File: config.mk
export PLATFORM = ihp-sg13g2
export DESIGN_NAME = change_dispenser
export DESIGN_NICKNAME = d
export VERILOG_FILES = /design/src/rtl/change_dispenser.sv
export SDC_FILE = /design/constraint.sdc
export NUM_CORES = 1
export LEC_CHECK = 0
export ABC_AREA = 1
export BUFFER_PORTS_ARGS = -buffer_cell sg13g2_buf_2
export CORE_MARGIN = 24
export CORE_UTILIZATION = 53
export CTS_CLUSTER_DIAMETER = 150
export CTS_CLUSTER_SIZE = 4
export DETAILED_ROUTE_END_ITERATION = 7
export PLACE_DENSITY = 0.81
export SYNTH_ARGS = -nofsm -noshare
export SYNTH_HDL_FRONTEND = slang
export SYNTH_SLANG_ARGS = --single-unit
File: constraint.sdc
create_clock -name clk -period 1.4 [get_ports clk]
set_input_delay 0.21 -clock clk [delete_from_list [all_inputs] [get_ports clk]]
set_output_delay 0.21 -clock clk [all_outputs]
set_load 0.1 [all_outputs]
File: src/rtl/change_dispenser.sv
// change_dispenser: greedy 20/10/5 change payout over a 4-phase req/ack coin hopper,
// with per-denomination inventory counters.
// Optional feature macro: CHANGE_TIMEOUT_EN (abort a coin request when the hopper
// does not acknowledge within ACK_TIMEOUT cycles; reports fault and short).
module change_dispenser #(
    parameter int unsigned AMT_W       = 8,
    parameter int unsigned CNT_W       = 4,
    parameter int unsigned ACK_TIMEOUT = 15
) (
    input  logic             clk,
    input  logic             reset_n,
    input  logic             start,
    input  logic [AMT_W-1:0] change_amt,
    input  logic             load,
    input  logic [CNT_W-1:0] load_n5,
    input  logic [CNT_W-1:0] load_n10,
    input  logic [CNT_W-1:0] load_n20,
    output logic             coin_req,
    output logic [1:0]       coin_sel,
    input  logic             coin_ack,
    output logic             busy,
    output logic             done,
    output logic             short,
    output logic             fault,
    output logic [AMT_W-1:0] remaining,
    output logic [CNT_W-1:0] n5,
    output logic [CNT_W-1:0] n10,
    output logic [CNT_W-1:0] n20
);

    localparam logic [1:0] SEL_5  = 2'd0;
    localparam logic [1:0] SEL_10 = 2'd1;
    localparam logic [1:0] SEL_20 = 2'd2;

    typedef enum logic [2:0] {
        S_IDLE    = 3'd0,
        S_SELECT  = 3'd1,
        S_REQ     = 3'd2,
        S_RELEASE = 3'd3,
        S_FINISH  = 3'd4
    } state_e;

    state_e           state_q, state_d;
    logic             coin_req_q, coin_req_d;
    logic [1:0]       coin_sel_q, coin_sel_d;
    logic             busy_q, busy_d;
    logic             done_q, done_d;
    logic             short_q, short_d;
    logic [AMT_W-1:0] remaining_q, remaining_d;
    logic [CNT_W-1:0] n5_q, n5_d;
    logic [CNT_W-1:0] n10_q, n10_d;
    logic [CNT_W-1:0] n20_q, n20_d;
    logic [AMT_W-1:0] coin_val;

`ifdef CHANGE_TIMEOUT_EN
    localparam int unsigned TO_W = (ACK_TIMEOUT < 2) ? 1 : $clog2(ACK_TIMEOUT);

    logic            fault_q, fault_d;
    logic [TO_W-1:0] to_cnt_q, to_cnt_d;
`endif

    // Value of the coin currently being issued; used to debit remaining on ack.
    always_comb begin
        coin_val = AMT_W'(5);
        case (coin_sel_q)
            SEL_20:  coin_val = AMT_W'(20);
            SEL_10:  coin_val = AMT_W'(10);
            default: coin_val = AMT_W'(5);
        endcase
    end

    // Next-state and output-register logic for the payout sequencer.
    always_comb begin
        state_d     = state_q;
        coin_req_d  = coin_req_q;
        coin_sel_d  = coin_sel_q;
        done_d      = 1'b0;
        short_d     = short_q;
        remaining_d = remaining_q;
        n5_d        = n5_q;
        n10_d       = n10_q;
        n20_d       = n20_q;
`ifdef CHANGE_TIMEOUT_EN
        fault_d     = fault_q;
        to_cnt_d    = to_cnt_q;
`endif

        case (state_q)
            S_IDLE: begin
                if (load) begin
                    n5_d  = load_n5;
                    n10_d = load_n10;
                    n20_d = load_n20;
                end
                if (start) begin
                    remaining_d = change_amt;
                    short_d     = 1'b0;
`ifdef CHANGE_TIMEOUT_EN
                    fault_d     = 1'b0;
`endif
                    state_d     = S_SELECT;
                end
            end

            S_SELECT: begin
                // Greedy choice; the >= compares guarantee the later debit cannot wrap.
                if (remaining_q == '0) begin
                    short_d = 1'b0;
                    done_d  = 1'b1;
                    state_d = S_FINISH;
                end else if ((remaining_q >= AMT_W'(20)) && (n20_q != '0)) begin
                    coin_sel_d = SEL_20;
                    coin_req_d = 1'b1;
                    state_d    = S_REQ;
                end else if ((remaining_q >= AMT_W'(10)) && (n10_q != '0)) begin
                    coin_sel_d = SEL_10;
                    coin_req_d = 1'b1;
                    state_d    = S_REQ;
                end else if ((remaining_q >= AMT_W'(5)) && (n5_q != '0)) begin
                    coin_sel_d = SEL_5;
                    coin_req_d = 1'b1;
                    state_d    = S_REQ;
                end else begin
                    short_d = 1'b1;
                    done_d  = 1'b1;
                    state_d = S_FINISH;
                end
`ifdef CHANGE_TIMEOUT_EN
                to_cnt_d = '0;
`endif
            end

            S_REQ: begin
                if (coin_ack) begin
                    coin_req_d  = 1'b0;
                    remaining_d = remaining_q - coin_val;
                    case (coin_sel_q)
                        SEL_20:  n20_d = n20_q - CNT_W'(1);
                        SEL_10:  n10_d = n10_q - CNT_W'(1);
                        default: n5_d  = n5_q - CNT_W'(1);
                    endcase
                    state_d = S_RELEASE;
                end
`ifdef CHANGE_TIMEOUT_EN
                else if (to_cnt_q == TO_W'(ACK_TIMEOUT - 1)) begin
                    // Hopper never answered: abandon without touching amount or inventory.
                    coin_req_d = 1'b0;
                    short_d    = 1'b1;
                    fault_d    = 1'b1;
                    done_d     = 1'b1;
                    state_d    = S_FINISH;
                end else begin
                    to_cnt_d = to_cnt_q + TO_W'(1);
                end
`endif
            end

            S_RELEASE: begin
                // Complete the 4-phase handshake before another request may rise.
                if (!coin_ack) begin
                    state_d = S_SELECT;
                end
            end

            S_FINISH: begin
                state_d = S_IDLE;
            end

            default: begin
                coin_req_d = 1'b0;
                state_d    = S_IDLE;
            end
        endcase

        busy_d = (state_d != S_IDLE);
    end

    // State and output registers with asynchronous active-low reset.
    always_ff @(posedge clk or negedge reset_n) begin
        if (!reset_n) begin
            state_q     <= S_IDLE;
            coin_req_q  <= 1'b0;
            coin_sel_q  <= 2'd0;
            busy_q      <= 1'b0;
            done_q      <= 1'b0;
            short_q     <= 1'b0;
            remaining_q <= '0;
            n5_q        <= '0;
            n10_q       <= '0;
            n20_q       <= '0;
        end else begin
            state_q     <= state_d;
            coin_req_q  <= coin_req_d;
            coin_sel_q  <= coin_sel_d;
            busy_q      <= busy_d;
            done_q      <= done_d;
            short_q     <= short_d;
            remaining_q <= remaining_d;
            n5_q        <= n5_d;
            n10_q       <= n10_d;
            n20_q       <= n20_d;
        end
    end

`ifdef CHANGE_TIMEOUT_EN
    // Acknowledge timeout counter and fault flag.
    always_ff @(posedge clk or negedge reset_n) begin
        if (!reset_n) begin
            fault_q  <= 1'b0;
            to_cnt_q <= '0;
        end else begin
            fault_q  <= fault_d;
            to_cnt_q <= to_cnt_d;
        end
    end

    assign fault = fault_q;
`else
    assign fault = 1'b0;
`endif

    assign coin_req  = coin_req_q;
    assign coin_sel  = coin_sel_q;
    assign busy      = busy_q;
    assign done      = done_q;
    assign short     = short_q;
    assign remaining = remaining_q;
    assign n5        = n5_q;
    assign n10       = n10_q;
    assign n20       = n20_q;

endmodule

Yosys cells after proc, flatten, opt, wreduce, memory -nomap -nowiden
Cells that the tools add are included.

storage, ports and cells
  register bits after elaboration = 29
  output and inout bits = 27
  bits of input ports = 25
  word-level logic and storage cells = 101

cells by class
  bitwise operators = 2
  eq/ne operators = 17
  $add $sub $neg = 4
  order comparisons = 3
  muxes and demuxes = 44
  reductions and logical operators = 21

operators by type and width
  cell                                                 number
  2-to-1 mux 4 bit                                     9
  case mux 4 bit (2 select lines)                      3
  2-to-1 mux 3 bit                                     7
  2-to-1 mux 8 bit                                     2
  case mux 8 bit (2 select lines)                      1
  AND reduction 4 bit                                  4
  2-to-1 mux 1 bit                                     15
  case mux 3 bit (4 select lines)                      1
  nonzero test 4 bit                                   3
  subtractor 4 x 1 -> 4 bit, second input constant     3
  != test 2 bit, second input constant                 5
  case mux 5 bit (2 select lines)                      1
  != test 3 bit, second input constant                 3
  >= comparator 8 x 3 -> 1 bit, second input constant  1
  >= comparator 8 x 4 -> 1 bit, second input constant  1
  >= comparator 8 x 5 -> 1 bit, second input constant  1
  logical NOT 8 bit                                    1
  subtractor 8 bit                                     1
  == test 3 x 2 -> 1 bit, second input constant        2
  2-to-1 mux 2 bit                                     3
  AND reduction 3 bit                                  2
  nonzero test 3 bit                                   2
  AND reduction 5 bit                                  1
  != test 2 x 1 -> 1 bit, second input constant        2
  other kinds (13)                                     17

Depth between registers and ports, before layout
Gate-level depths: netlist of the first run.

  depth after elaboration = 8
  depth in mapped cells = 14
  gate-level depth less buffers = 14

Least setup slack after synthesis of the first run
No wires, ideal clock.

  kind = reg2reg
  start point = register coin_sel_q[0], in the netlist coin_sel[0]
  end point = register remaining_q[7], in the netlist remaining[7]
  arrival = 1363 ps
  library setup time = 121 ps
  cell stages (with the launch flop) = 14
  path slack = -84 ps
  required time = 1279 ps
  period minus slack after synthesis = 1484 ps
  buffers on the path = 0
  path through = dfrbpq_1 inv_1 nand2_2 nand3_1 nand2_2 nand2_1 nand2_1 nand2_2 nand2_2 nand3_1 nand2_1 nand3_1 nand2_1 nand2_1

on the way
  word-level cells in the longest chain between the ends = 5
  elaborated cells on any way between the ends = 6
  classes of those cells = add/sub (1); eq/ne (2); mux (3)

RTL lines
  element                                                  line  text
  from (decl)                                              45    logic [1:0] coin_sel_q, coin_sel_d;
  from (signal assigned)                                   194   coin_sel_q <= coin_sel_d;
  == test 2 x 1 -> 1 bit or == test 2 bit (tied branches)  65    case (coin_sel_q)
  case mux 5 bit (2 select lines) *                        65
  subtractor 8 bit *                                       136   remaining_d = remaining_q - coin_val;
  2-to-1 mux 8 bit *                                       134   if (coin_ack) begin
  case mux 8 bit (2 select lines) *                        88    case (state_q)
  to (signal assigned)                                     198   remaining_q <= remaining_d;
  to (decl)                                                49    logic [AMT_W-1:0] remaining_q, remaining_d;

Every way passes the cells marked *; elsewhere a longest branch is shown, timed or not. The select of a mux whose other input is x is not followed.
A chain may end at the register's enable or synchronous reset.

Worst setup path in the final report of the first run
  start point = register state_q[1]
  end point = register n20_q[1], in the netlist n20[1]

on the way
  word-level cells in the longest chain between the ends = 3
  elaborated cells on any way between the ends = 8
  classes of those cells = eq/ne (4); mux (1); reduce/logical (3)

RTL lines
  element                                                                line  text
  from (decl)                                                            43    state_e state_q, state_d;
  from (signal assigned)                                                 192   state_q <= state_d;
  == test 3 x 2 -> 1 bit or logical NOT 3 bit (tied branches)            88
  != test 2 x 1 -> 1 bit (no source line), or another cell as far along  n/a
  AND reduction 4 bit (no source line)                                   n/a
  to (signal assigned)                                                   201   n20_q <= n20_d;
  to (decl)                                                              52    logic [CNT_W-1:0] n20_q, n20_d;

Several ways; a longest one is shown, not always the timed one.

==> results.md, run 1 <==
* Run status: finished clean
* Power density normalized to cell area at 1340 nW/um2
* Vias at 1730
* Shortest clock period the worst path allows after layout at between 1000 and 1500 ps
* H-tree lvl count at 2
* Routed WL at between 6000 and 7000 um
* Fraction of synthesized area in multiplexers at less than 1%
* R2r setup slk at ~130 ps
* Total non-filler cell area in the finished layout at between 3000 and 4000 um2
* FILL cells at 287
* Width of the chip at about 130 um
* Summed instance area of the synthesized netlist at roughly 3200 um2
* Fraction of layout instances using a drive strength above 1 at around 29%
* DR iter-0 viols at 135
* DRT Pass-1 Iters at 4
* Initial standard-cell utilization of the core at between 50% and 60%
* Global route total overflow at 0
* Classification of the worst setup path: reg -> reg
* Number of tap cells inserted at 0
* Max-slew violation count at 0
* Placed Cells at between 200 and 300
* Area growth syn-to-layout at 20.0%
* Worst path required time at ~1500 ps
* CTS sink cnt at 28
* Weighted congestion reported at the end of routability-driven placement at roughly 0.5
* Share of the cycle needed by the critical path after routing at 90.8%
* Number of clock buffers inserted by TritonCTS at 5
* Achievable Freq at 787 MHz
* Reported max-cap violation count at 0
* Clock Pin Slew Worst Setup and Hold Paths at 60 ps
* Core Rows at 19
* Chip height at 125 um
* Number of I/O pins at 52
* Max-slew headroom at 89.7%
* # nets final at between 300 and 400
* Area after detailed placement at roughly 3600 um2
* Maximum number of buffers from clock root to sink at 2
* Overall track demand over capacity in global routing at approximately 6%
* Transition time at the pin with the least slew margin at ~260 ps
* Hold Crit Class: in -> reg
* Final HPWL DP at about 5500 um
* Synth Instances at 234
* CTS Hold Buffers Added at 0
* Synthesized area per cell at between 10 and 15 um2
* DRC viols at 0
* Wire length per cell at between 20 and 25 um
* Largest fanout of any net on the critical path at 7
* Clock Skews at between 8 and 9 ps
* Net count of the mapped netlist at between 200 and 300
* Critical path startpoint category: flop
* Yosys warning count at 1
* Data arrival time of the critical path at around 1300 ps
* Max IR drop VDD at a little over 10 mV
* Ranking of synthesized cells by area: sg13g2_dfrbpq_1, sg13g2_a21oi_1, sg13g2_o21ai_1
* Final Hold Viols at 0
* Core area at approximately 5500 um2
* Synthesized-area fraction occupied by xor and xnor cells at 1.38%
* Worst setup timing slack at the placement stage at between 100 and 150 ps
* Total of flip-flops plus latches after synthesis at 28
* Dominant combinational cell family by area after synthesis: simple AND/OR/NAND/NOR gates
* Pins over their fanout limit at 0
* Insertion delay to the later sink of the worst-skew pair at about 200 ps
* # setup viols final at 0
* Via-to-Cell Ratio at ~5.7
* Count of buffers inserted at the top-level ports at 50
* Worst setup margin at around 130 ps
* Critical Path End Type: flop
* Cell taking the most area after synthesis: sg13g2_dfrbpq_1
* TritonCTS clock tree: built
* ANT nets after route at 0
* Number of antenna violations at the first check in global routing at 0
* Largest net degree at the start of global routing at 9
* Non-filler instance count after layout at a little over 300
* Die area at between 15000 and 20000 um2
* Share of Yosys cell area claimed by the top area cell type at between 40% and 50%
* Clock root buffer master: sg13g2_buf_4
* Worst hold margin at approximately 220 ps
* Count of antenna diodes in the layout at 0
* Share of synthesized cell area in and, or, nand and nor gates at ~28%
* First-pass GRT wire length at between 10000 and 15000 um
* Total power at 5.08 mW
* Via count of the first global-routing pass at ~1700
* Leakage dissipation at 128 nW
* Sequential share of the synthesized area at 43.4%
* Fraction of the mapped netlist area in compound gates at 18.4%
* Distinct cell type count of the synthesized netlist at 26
[layout by cell type, fill, tap and decap left out]
cell type / instances
sg13g2_buf_1: 19
sg13g2_xnor2_1: 3
sg13g2_inv_2: 6
sg13g2_nor3_1: 1
sg13g2_nand2b_1: 10
sg13g2_nand3_1: 17
sg13g2_inv_4: 1
sg13g2_a22oi_1: 5
sg13g2_nand4_1: 4
sg13g2_buf_4: 5
sg13g2_a21oi_2: 3
sg13g2_nand2_2: 9
sg13g2_and3_1: 1
sg13g2_a21oi_1: 26
sg13g2_nor3_2: 1
sg13g2_tielo: 1
sg13g2_dfrbpq_2: 3
sg13g2_mux2_1: 1
sg13g2_a21o_1: 1
sg13g2_inv_1: 25
sg13g2_dfrbpq_1: 25
sg13g2_nor2_1: 15
sg13g2_nor2b_1: 5
sg13g2_o21ai_1: 26
sg13g2_buf_2: 52
sg13g2_nand2_1: 30
sg13g2_nor2_2: 7
sg13g2_or2_1: 2
[layout make-up]
cell class                      count  area [um2]  area share [%]
Multi-Input combinational cell    167        1530            40.5
Timing Repair Buffer               68         588            15.5
Tie cell                            1        7.26           0.191
Sequential cell                    28        1380            36.3
Clock buffer                        8        94.3            2.49
Inverter                           32         191            5.02
[metrics by stage]
step	TNS, ps	utilization [%]
after detailed placement	0	66.2
after global placement	0	66.2
after CTS	0	67.9
after global routing	-11.8	68.8
after floorplan	0	-
final	0	68.8
[Yosys cell counts]
| library cell | n |
|---|---|
| sg13g2_nand2_2 | 9 |
| sg13g2_buf_1 | 3 |
| sg13g2_xnor2_1 | 3 |
| sg13g2_tielo | 1 |
| sg13g2_and3_1 | 1 |
| sg13g2_nand3_1 | 17 |
| sg13g2_or2_1 | 2 |
| sg13g2_a21oi_1 | 26 |
| sg13g2_a22oi_1 | 5 |
| sg13g2_o21ai_1 | 26 |
| sg13g2_nor2_1 | 18 |
| sg13g2_inv_1 | 25 |
| sg13g2_nor2b_1 | 5 |
| sg13g2_inv_4 | 1 |
| sg13g2_a21oi_2 | 3 |
| sg13g2_mux2_1 | 1 |
| sg13g2_nand2_1 | 30 |
| sg13g2_a21o_1 | 1 |
| sg13g2_nand2b_1 | 10 |
| sg13g2_nand4_1 | 4 |
| sg13g2_buf_8 | 1 |
| sg13g2_nor2_2 | 4 |
| sg13g2_inv_2 | 6 |
| sg13g2_nor3_1 | 2 |
| sg13g2_buf_4 | 2 |
| sg13g2_dfrbpq_1 | 28 |
[cell families (layout without fill, tap and decap cells)]
group / Yosys count / count (layout)
AND/OR/NAND/NOR: 102 / 102
other: 1 / 1
AO/OA/AOI/OAI: 61 / 61
XOR/XNOR: 3 / 3
buffers and inverters: 38 / 108
multiplexers: 1 / 1
flip-flops: 28 / 28
[timing repair]
item | in CTS | in global routing
setup buffers | 0 | 4
resized for setup | 0 | 5
endpoints found under the hold margin | 0 | 0
endpoints found under the setup margin | 0 | 3
[routing by layer]
layer | vias to the layer above | wire [um] | track usage (%)
Metal5 | - | 0 | 0
Metal1 | 934 | - | -
Metal2 | 764 | 3460 | 14.5
Metal3 | 32 | 3150 | 9.70
Metal4 | 0 | 188 | 0
[worst max-delay path: stages (launching register included)]
cell,delay [ps]
sg13g2_dfrbpq_1,200
sg13g2_inv_2,50
sg13g2_nor2_2,90
sg13g2_inv_1,60
sg13g2_nor2_2,130
sg13g2_buf_1,100
sg13g2_buf_1,120
sg13g2_buf_1,160
sg13g2_a21oi_1,110
sg13g2_nand2b_1,100
sg13g2_o21ai_1,50
[power by group]
part | switching [mW] | total [mW] | internal (mW)
Sequential | 0.217 | 1.82 | 1.61
Clock | 0.174 | 0.330 | 0.156
Combinational | 2.18 | 2.93 | 0.742
[flip-flops by register name (all words and copies together), names as in the netlist]
signal,count
n10,4
busy,1
n5,4
state_q,2
coin_req,1
n20,4
coin_sel,2
done,1
remaining,8
short,1
[worst paths after layout]
kind | cells after the start | to | start
max | 10 | n20[1] | state_q[1]
min | 3 | remaining[2] | change_amt[2]
max reg2reg | 10 | n20[1] | state_q[1]
min reg2reg | 1 | coin_req | coin_req
max in group asynchronous | 2 | busy | reset_n
min in group asynchronous | 1 | n20[1] | reset_n
(Power assumes the default switching activity.)
==> run 2, diff against run 1 <==
--- a/config.mk
+++ b/config.mk
@@ -6,7 +6,7 @@
 export NUM_CORES = 1
 export LEC_CHECK = 0
 export ABC_AREA = 1
-export BUFFER_PORTS_ARGS = -buffer_cell sg13g2_buf_2
+export BUFFER_PORTS_ARGS = -buffer_cell sg13g2_buf_1
 export CORE_MARGIN = 24
 export CORE_UTILIZATION = 53
 export CTS_CLUSTER_DIAMETER = 150
==> run 2 against run 1 <==
Highest routed layer unchanged. Final area is 2.7% lower. Cell count is 0.33% higher. Non-clock buffer count grew 1. Worst hold slack worse by 6.5 ps. Wire length is 3.5% lower. Fmax grew 0.22%. Setup slack gained 2.9 ps. Sequential power about the same. Global-route usage about the same. Combinational power is 4% lower. Via count fell by 2.4%.
==> results.md, run 2 (synthesized netlist as in run 1, its figures left out) <==
* Worst setup margin at 132 ps (was 129 ps)
* Clock Skews at 8.61 ps (was 8.31 ps)
* Achievable Freq at 788 MHz (was 787 MHz)
* Clock root buffer master: sg13g2_buf_4 (unchanged)
* Number of I/O pins at 52 (unchanged)
* Critical path startpoint category: flop (unchanged)
* FILL cells at 321 (was 287)
* Overall track demand over capacity in global routing at 5.90% (was 5.92%)
* Clock Pin Slew Worst Setup and Hold Paths at 50 ps (was 60 ps)
* CTS sink cnt at 28 (unchanged)
* Leakage dissipation at 124 nW (was 128 nW)
* Wire length per cell at 21.5 um (was 22.3 um)
* Cells traversed along the worst timing path: inv_2 > nor2_2 > inv_1 > nor2_2 > nand2_1 > nand2_1 > inv_1 > nor2_2 > inv_2 > a21oi_1 > nand2b_1 > o21ai_1 (was inv_2 > nor2_2 > inv_1 > nor2_2 > buf_1 > buf_1 > buf_1 > a21oi_1 > nand2b_1 > o21ai_1)
* Accumulated negative setup slack at 0 ps (unchanged)
* NetSw at 2.54 mW (was 2.58 mW)
* Count of buffers inserted at the top-level ports at 50 (unchanged)
* Worst R2R Path Depth at 12 (was 10)
* TritonCTS clock tree: built (unchanged)
* Vias at 1689 (was 1730)
* Pins over their fanout limit at 0 (unchanged)
* Power share of the sequential group at 36.6% (was 35.9%)
* Global route total overflow at 0 (unchanged)
* Max IR drop VDD at 17.7 mV (was 10.1 mV)
* ANT nets after route at 0 (unchanged)
* Share of the cycle needed by the critical path after routing at 90.6% (was 90.8%)
* Die area at 15700 um2 (unchanged)
* Combined buffer and inverter count along the critical path at 4 (was 5)
* Power density normalized to cell area at 1340 nW/um2 (about the same)
* Most common cell after layout, fill and taps aside: sg13g2_buf_1 (was sg13g2_buf_2)
* Initial standard-cell utilization of the core at 57.3% (unchanged)
* Power share of the clock group at 6.5% (about the same)
* Critical path origin: state_q[1] (unchanged)
* Run status: finished clean (unchanged)
* Top library cells by usage in the layout, fill and taps aside: sg13g2_buf_1, sg13g2_nand2_1, sg13g2_a21oi_1, sg13g2_o21ai_1 (was sg13g2_buf_2, sg13g2_nand2_1, sg13g2_a21oi_1, sg13g2_o21ai_1)
* Via-to-Cell Ratio at 5.54 (was 5.69)
* DRC viols at 0 (unchanged)
* RSZ-0062 raised after global routing: no
* Number of clock buffers inserted by TritonCTS at 5 (unchanged)
* Internal at 2.42 mW (was 2.51 mW)
* Shortest clock period the worst path allows after layout at 1270 ps (about the same)
* Weighted congestion reported at the end of routability-driven placement at 0.502 (was 0.504)
* Largest net degree at the start of global routing at 9 (unchanged)
* Worst hold start: change_amt[2] (unchanged)
* RR Startpoint: state_q[1] (unchanged)
* Number of antenna violations at the first check in global routing at 0 (unchanged)
* Area growth syn-to-layout at 16.8% (was 20.0%)
* Core Rows at 19 (unchanged)
* Non-filler instance count after layout at 305 (was 304)
* Final HPWL DP at 5510 um (about the same)
* Critical path depth at 12 (was 10)
* DRT Pass-1 Iters at 4 (unchanged)
* H-tree lvl count at 2 (unchanged)
* Final Hold Viols at 0 (unchanged)
* Largest register FFs at 8 (unchanged)
* Classification of the worst setup path: reg -> reg (unchanged)
* Number of stages on the worst hold path at 3 (unchanged)
* Total power at 4.96 mW (was 5.08 mW)
* Count of antenna diodes in the layout at 0 (unchanged)
* # setup viols final at 0 (unchanged)
* Data arrival time of the critical path at 1350 ps (was 1340 ps)
* Max-slew headroom at 82.8% (was 89.7%)
* Transition time at the pin with the least slew margin at 430 ps (was 257 ps)
* DR iter-0 viols at 60 (was 135)
* Fraction of layout instances using a drive strength above 1 at 10.8% (was 28.6%)
* Worst setup timing slack at the placement stage at 149 ps (was 129 ps)
* Insertion delay to the later sink of the worst-skew pair at 200 ps (about the same)
* Maximum number of buffers from clock root to sink at 2 (unchanged)
* Via count of the first global-routing pass at 1743 (was 1708)
* Core Util, Final at 66.9% (was 68.8%)
* Placed Cells at 295 (was 292)
* Logic gate share of total power at 56.9% (was 57.6%)
* Critical Path End Type: flop (unchanged)
* Critical path's largest stage delay at 200 ps (about the same)
* Chip height at 125 um (unchanged)
* First-pass GRT wire length at 10500 um (about the same)
* Top cell by count, worst path: sg13g2_nor2_2 (was sg13g2_buf_1)
* Largest fanout of any net on the critical path at 5 (was 7)
* Hold Crit Class: in -> reg (unchanged)
* # nets final at 329 (was 328)
* Share of total power consumed by net switching at 51.3% (was 50.7%)
* Number of tap cells inserted at 0 (unchanged)
* Routed WL at 6550 um (was 6790 um)
* Core area at 5520 um2 (unchanged)
* Width of the chip at 125 um (unchanged)
* Cell family with the largest share of critical-path delay: simple AND/OR/NAND/NOR gates (was buffers and inverters)
* CTS Hold Buffers Added at 0 (unchanged)
* Reported max-cap violation count at 0 (unchanged)
* Worst path required time at 1480 ps (was 1470 ps)
* Max-slew violation count at 0 (unchanged)
* Cell type of the slowest stage on the worst timing path: sg13g2_dfrbpq_1 (unchanged)
run 2: changes by cell type in the layout (fill, tap and decap cells not counted), sizes merged:
cell	before	now
buf	76	77
run 2: final cells by class:
type / instances / area [um2] / share of cell area [%]
multi-input combinational: 167 / 1520 / 41.1
sequential: 28 / 1380 / 37.3
timing repair buffer: 69 / 504 / 13.7
inverter: 32 / 191 / 5.16
clock buffer: 8 / 94.3 / 2.56
tie: 1 / 7.26 / 0.197
run 2: tightest hold or removal path: stages:
cell and delay (ps):
sg13g2_buf_1 50, sg13g2_a21oi_1 60, sg13g2_a22oi_1 50
run 2: routing by layer:
metal	up-vias	GRT usage, %	share of wire [%]	wire, um
Metal1	936	-	-	-
Metal2	743	13.7	50	3310
Metal3	10	10.3	48	3170
Metal4	0	0	1.2	80
Metal5	-	0	0	0
run 2: metrics by stage:
step           area (um2)  hold slack, ps
3_5_place_dp         3580             298
3_3_place_gp         3580             295
2_1_floorplan        3170             307
6_report             3690             210
4_1_cts              3680             202
5_1_grt              3690             217
run 2: what timing repair did:
item,CTS,global route
gates resized for setup,0,0
setup endpoints to repair,0,1
setup buffers,0,2
endpoints found under the hold margin,0,0
run 2: worst paths after layout:
kind	to	slack [ps]
min in group asynchronous	state_q[1]	320
max in group asynchronous	coin_sel[0]	810
max reg2reg	n5[1]	130
max	n5[1]	130
min	remaining[2]	210
min reg2reg	n10[1]	310
run 2: power groups by stage:
| stage | registers [mW] | logic, mW | clock network (mW) |
|---|---|---|---|
| after floorplan | 2.91 | 1.22 | 0 |
| after detailed placement | 1.83 | 2.81 | 0 |
| after global routing | 1.85 | 3.08 | 0.360 |
| after CTS | 1.82 | 2.82 | 0.333 |
| after global placement | 1.82 | 2.77 | 0 |
| final | 1.81 | 2.82 | 0.324 |
==> run 3, diff against run 2 <==
--- a/config.mk
+++ b/config.mk
@@ -8,11 +8,11 @@
 export ABC_AREA = 1
 export BUFFER_PORTS_ARGS = -buffer_cell sg13g2_buf_1
 export CORE_MARGIN = 24
-export CORE_UTILIZATION = 53
+export CORE_UTILIZATION = 48
 export CTS_CLUSTER_DIAMETER = 150
 export CTS_CLUSTER_SIZE = 4
 export DETAILED_ROUTE_END_ITERATION = 7
-export PLACE_DENSITY = 0.81
+export PLACE_DENSITY = 0.77
 export SYNTH_ARGS = -nofsm -noshare
 export SYNTH_HDL_FRONTEND = slang
 export SYNTH_SLANG_ARGS = --single-unit
==> constraint.sdc (replaced) <==
create_clock -name clk -period 1.15 [get_ports clk]
set_input_delay 0.1725 -clock clk [delete_from_list [all_inputs] [get_ports clk]]
set_output_delay 0.1725 -clock clk [all_outputs]
set_load 0.1 [all_outputs]
==> run 3 against run 2 <==
The run now ends with negative setup slack unresolved. Largest power group unchanged. Clock power grew 28%. Non-clock buffer count increased by 38. Die area increased by 6.4%. Critical path type unchanged. Critical path depth is 1 higher.
==> results.md, run 3 (synthesized netlist as in run 1, its figures left out) <==
* First-pass GRT wire length at 11900 um (was 10500 um)
* Chip height at 129 um (was 125 um)
* DRT Pass-1 Iters at 4 (unchanged)
* Via count of the first global-routing pass at 1914 (was 1743)
* CTS Hold Buffers Added at 0 (unchanged)
* Largest net degree at the start of global routing at 9 (unchanged)
* Top library cells by usage in the layout, fill and taps aside: sg13g2_buf_1, sg13g2_buf_2, sg13g2_o21ai_1 (was sg13g2_buf_1, sg13g2_nand2_1, sg13g2_a21oi_1, sg13g2_o21ai_1)
* Number of antenna violations at the first check in global routing at 0 (unchanged)
* Wire length per cell at 23.1 um (was 21.5 um)
* Core area at 6130 um2 (was 5520 um2)
* Number of I/O pins at 52 (unchanged)
* Area growth syn-to-layout at 34.3% (was 16.8%)
* Reported max-cap violation count at 0 (unchanged)
* Via-to-Cell Ratio at 5.64 (was 5.54)
* Hold Crit Class: in -> reg (unchanged)
* Die area at 16700 um2 (was 15700 um2)
* Max-slew violation count at 0 (unchanged)
* Final Hold Viols at 0 (unchanged)
* Classification of the worst setup path: reg -> reg (unchanged)
* Largest register FFs at 8 (unchanged)
* TritonCTS clock tree: built (unchanged)
* H-tree lvl count at 2 (unchanged)
* Maximum number of buffers from clock root to sink at 2 (unchanged)
* # setup viols final at 5 (was 0)
* Most common cell after layout, fill and taps aside: sg13g2_buf_1 (unchanged)
* Routed WL at 7910 um (was 6550 um)
* Vias at 1936 (was 1689)
* Metal2 layer wirelength in the final routing at 4100 um (was 3310 um)
* Critical path startpoint category: flop (unchanged)
* RSZ-0062 raised after global routing: yes (was no)
* DRC viols at 0 (unchanged)
* Achievable Freq at 830 MHz (was 788 MHz)
* Worst hold margin at 166 ps (was 210 ps)
* Failing checks: negative setup slack
* Data arrival time of the critical path at 1300 ps (was 1350 ps)
* Critical Path End Type: flop (unchanged)
* Routed length on Metal3 at 3430 um (was 3170 um)
* Share of the cycle needed by the critical path after routing at 105% (was 90.6%)
* Clock Pin Slew Worst Setup and Hold Paths at 50 ps (about the same)
* Uppermost metal layer occupied by signal nets: Metal5 (was Metal4)
* Insertion delay to the later sink of the worst-skew pair at 210 ps (was 200 ps)
* Initial standard-cell utilization of the core at 51.5% (was 57.3%)
* Run status: finished, violations left (was finished clean)
* FILL cells at 316 (was 321)
* Number of tap cells inserted at 0 (unchanged)
* Pins over their fanout limit at 0 (unchanged)
* Overall track demand over capacity in global routing at 6.52% (was 5.90%)
* Leakage dissipation at 144 nW (was 124 nW)
* Final HPWL DP at 5970 um (was 5510 um)
* Clock Skews at 12.6 ps (was 8.61 ps)
* Transition time at the pin with the least slew margin at 422 ps (was 430 ps)
* Global route total overflow at 0 (unchanged)
* Weighted congestion reported at the end of routability-driven placement at 0.509 (was 0.502)
* Core Util, Final at 69.2% (was 66.9%)
* Total power at 6.88 mW (was 4.96 mW)
* ANT nets after route at 0 (unchanged)
* # nets final at 367 (was 329)
* Metal4 WL post-DR at 352 um (was 80 um)
* Placed Cells at 304 (was 295)
* Worst path required time at 1240 ps (was 1480 ps)
* Core Rows at 20 (was 19)
* Count of antenna diodes in the layout at 0 (unchanged)
* Power density normalized to cell area at 1620 nW/um2 (was 1340 nW/um2)
* Largest fanout of any net on the critical path at 4 (was 5)
* Number of clock buffers inserted by TritonCTS at 5 (unchanged)
* Non-filler instance count after layout at 343 (was 305)
* Fraction of layout instances using a drive strength above 1 at 33.5% (was 10.8%)
* Accumulated negative setup slack at -160 ps (was 0 ps)
* Worst setup margin at -55.1 ps (was 132 ps)
* DR iter-0 viols at 111 (was 60)
* Clock root buffer master: sg13g2_buf_4 (unchanged)
* Shortest clock period the worst path allows after layout at 1210 ps (was 1270 ps)
* Width of the chip at 129 um (was 125 um)
* Max-slew headroom at 83.2% (was 82.8%)
* Count of buffers inserted at the top-level ports at 50 (unchanged)
* Max IR drop VDD at 19.0 mV (was 17.7 mV)
* CTS sink cnt at 28 (unchanged)
[run 3: layout make-up]
cell class	instances	area, um2	share of cell area (%)
clock buffer	8	94.3	2.22
inverter	32	220	5.17
multi-input combinational	167	1620	38.2
sequential	28	1410	33.2
tie	1	7.26	0.171
timing repair buffer	107	893	21.0
[run 3: power breakdown]
part           switching [mW]  internal [mW]
clock network           0.225          0.191
logic                    2.91           1.25
registers               0.286           2.01
[run 3: repair_timing]
action | CTS | global route
gates resized for setup | 8 | 32
cloned | 0 | 0
setup buffers | 13 | 23
pin swaps | 7 | 22
endpoints found under the setup margin | 15 | 25
[run 3: per-stage QoR]
step	worst slack [ps]	area, um2
final	-55.1	4250
after global routing	-135	4250
after detailed placement	-39.1	3770
after floorplan	-111	3230
after global placement	-12.0	3770
after CTS	-19.0	4010
[run 3: critical path, stage by stage, from the launching register on]
cell and delay, ps:
sg13g2_dfrbpq_2 210, sg13g2_inv_4 30, sg13g2_buf_1 60, sg13g2_nand3_1 80, sg13g2_nand2_2 50, sg13g2_nand2_2 90
sg13g2_buf_2 100, sg13g2_o21ai_1 120, sg13g2_nand2_1 100, sg13g2_nand3_1 50, sg13g2_nand2_1 50, sg13g2_nand3_1 40
sg13g2_nand3_1 70, sg13g2_nand2_1 40
[run 3: worst paths after layout]
path,from,to,slack [ps],depth (start not counted)
setup / recovery,coin_sel[1],remaining[5],-60,13
hold / removal,change_amt[1],remaining[1],170,3
setup reg to reg,coin_sel[1],remaining[5],-60,13
hold reg to reg,n5[1],n5[1],310,2
max in group asynchronous,reset_n,n20[3],590,2
min in group asynchronous,reset_n,coin_sel[1],260,1
[run 3: routing by layer]
metal   track usage [%]  up-vias
Metal1                -     1008
Metal2             16.8      868
Metal3             10.0       56
Metal4            0.143        4
Metal5                0        -
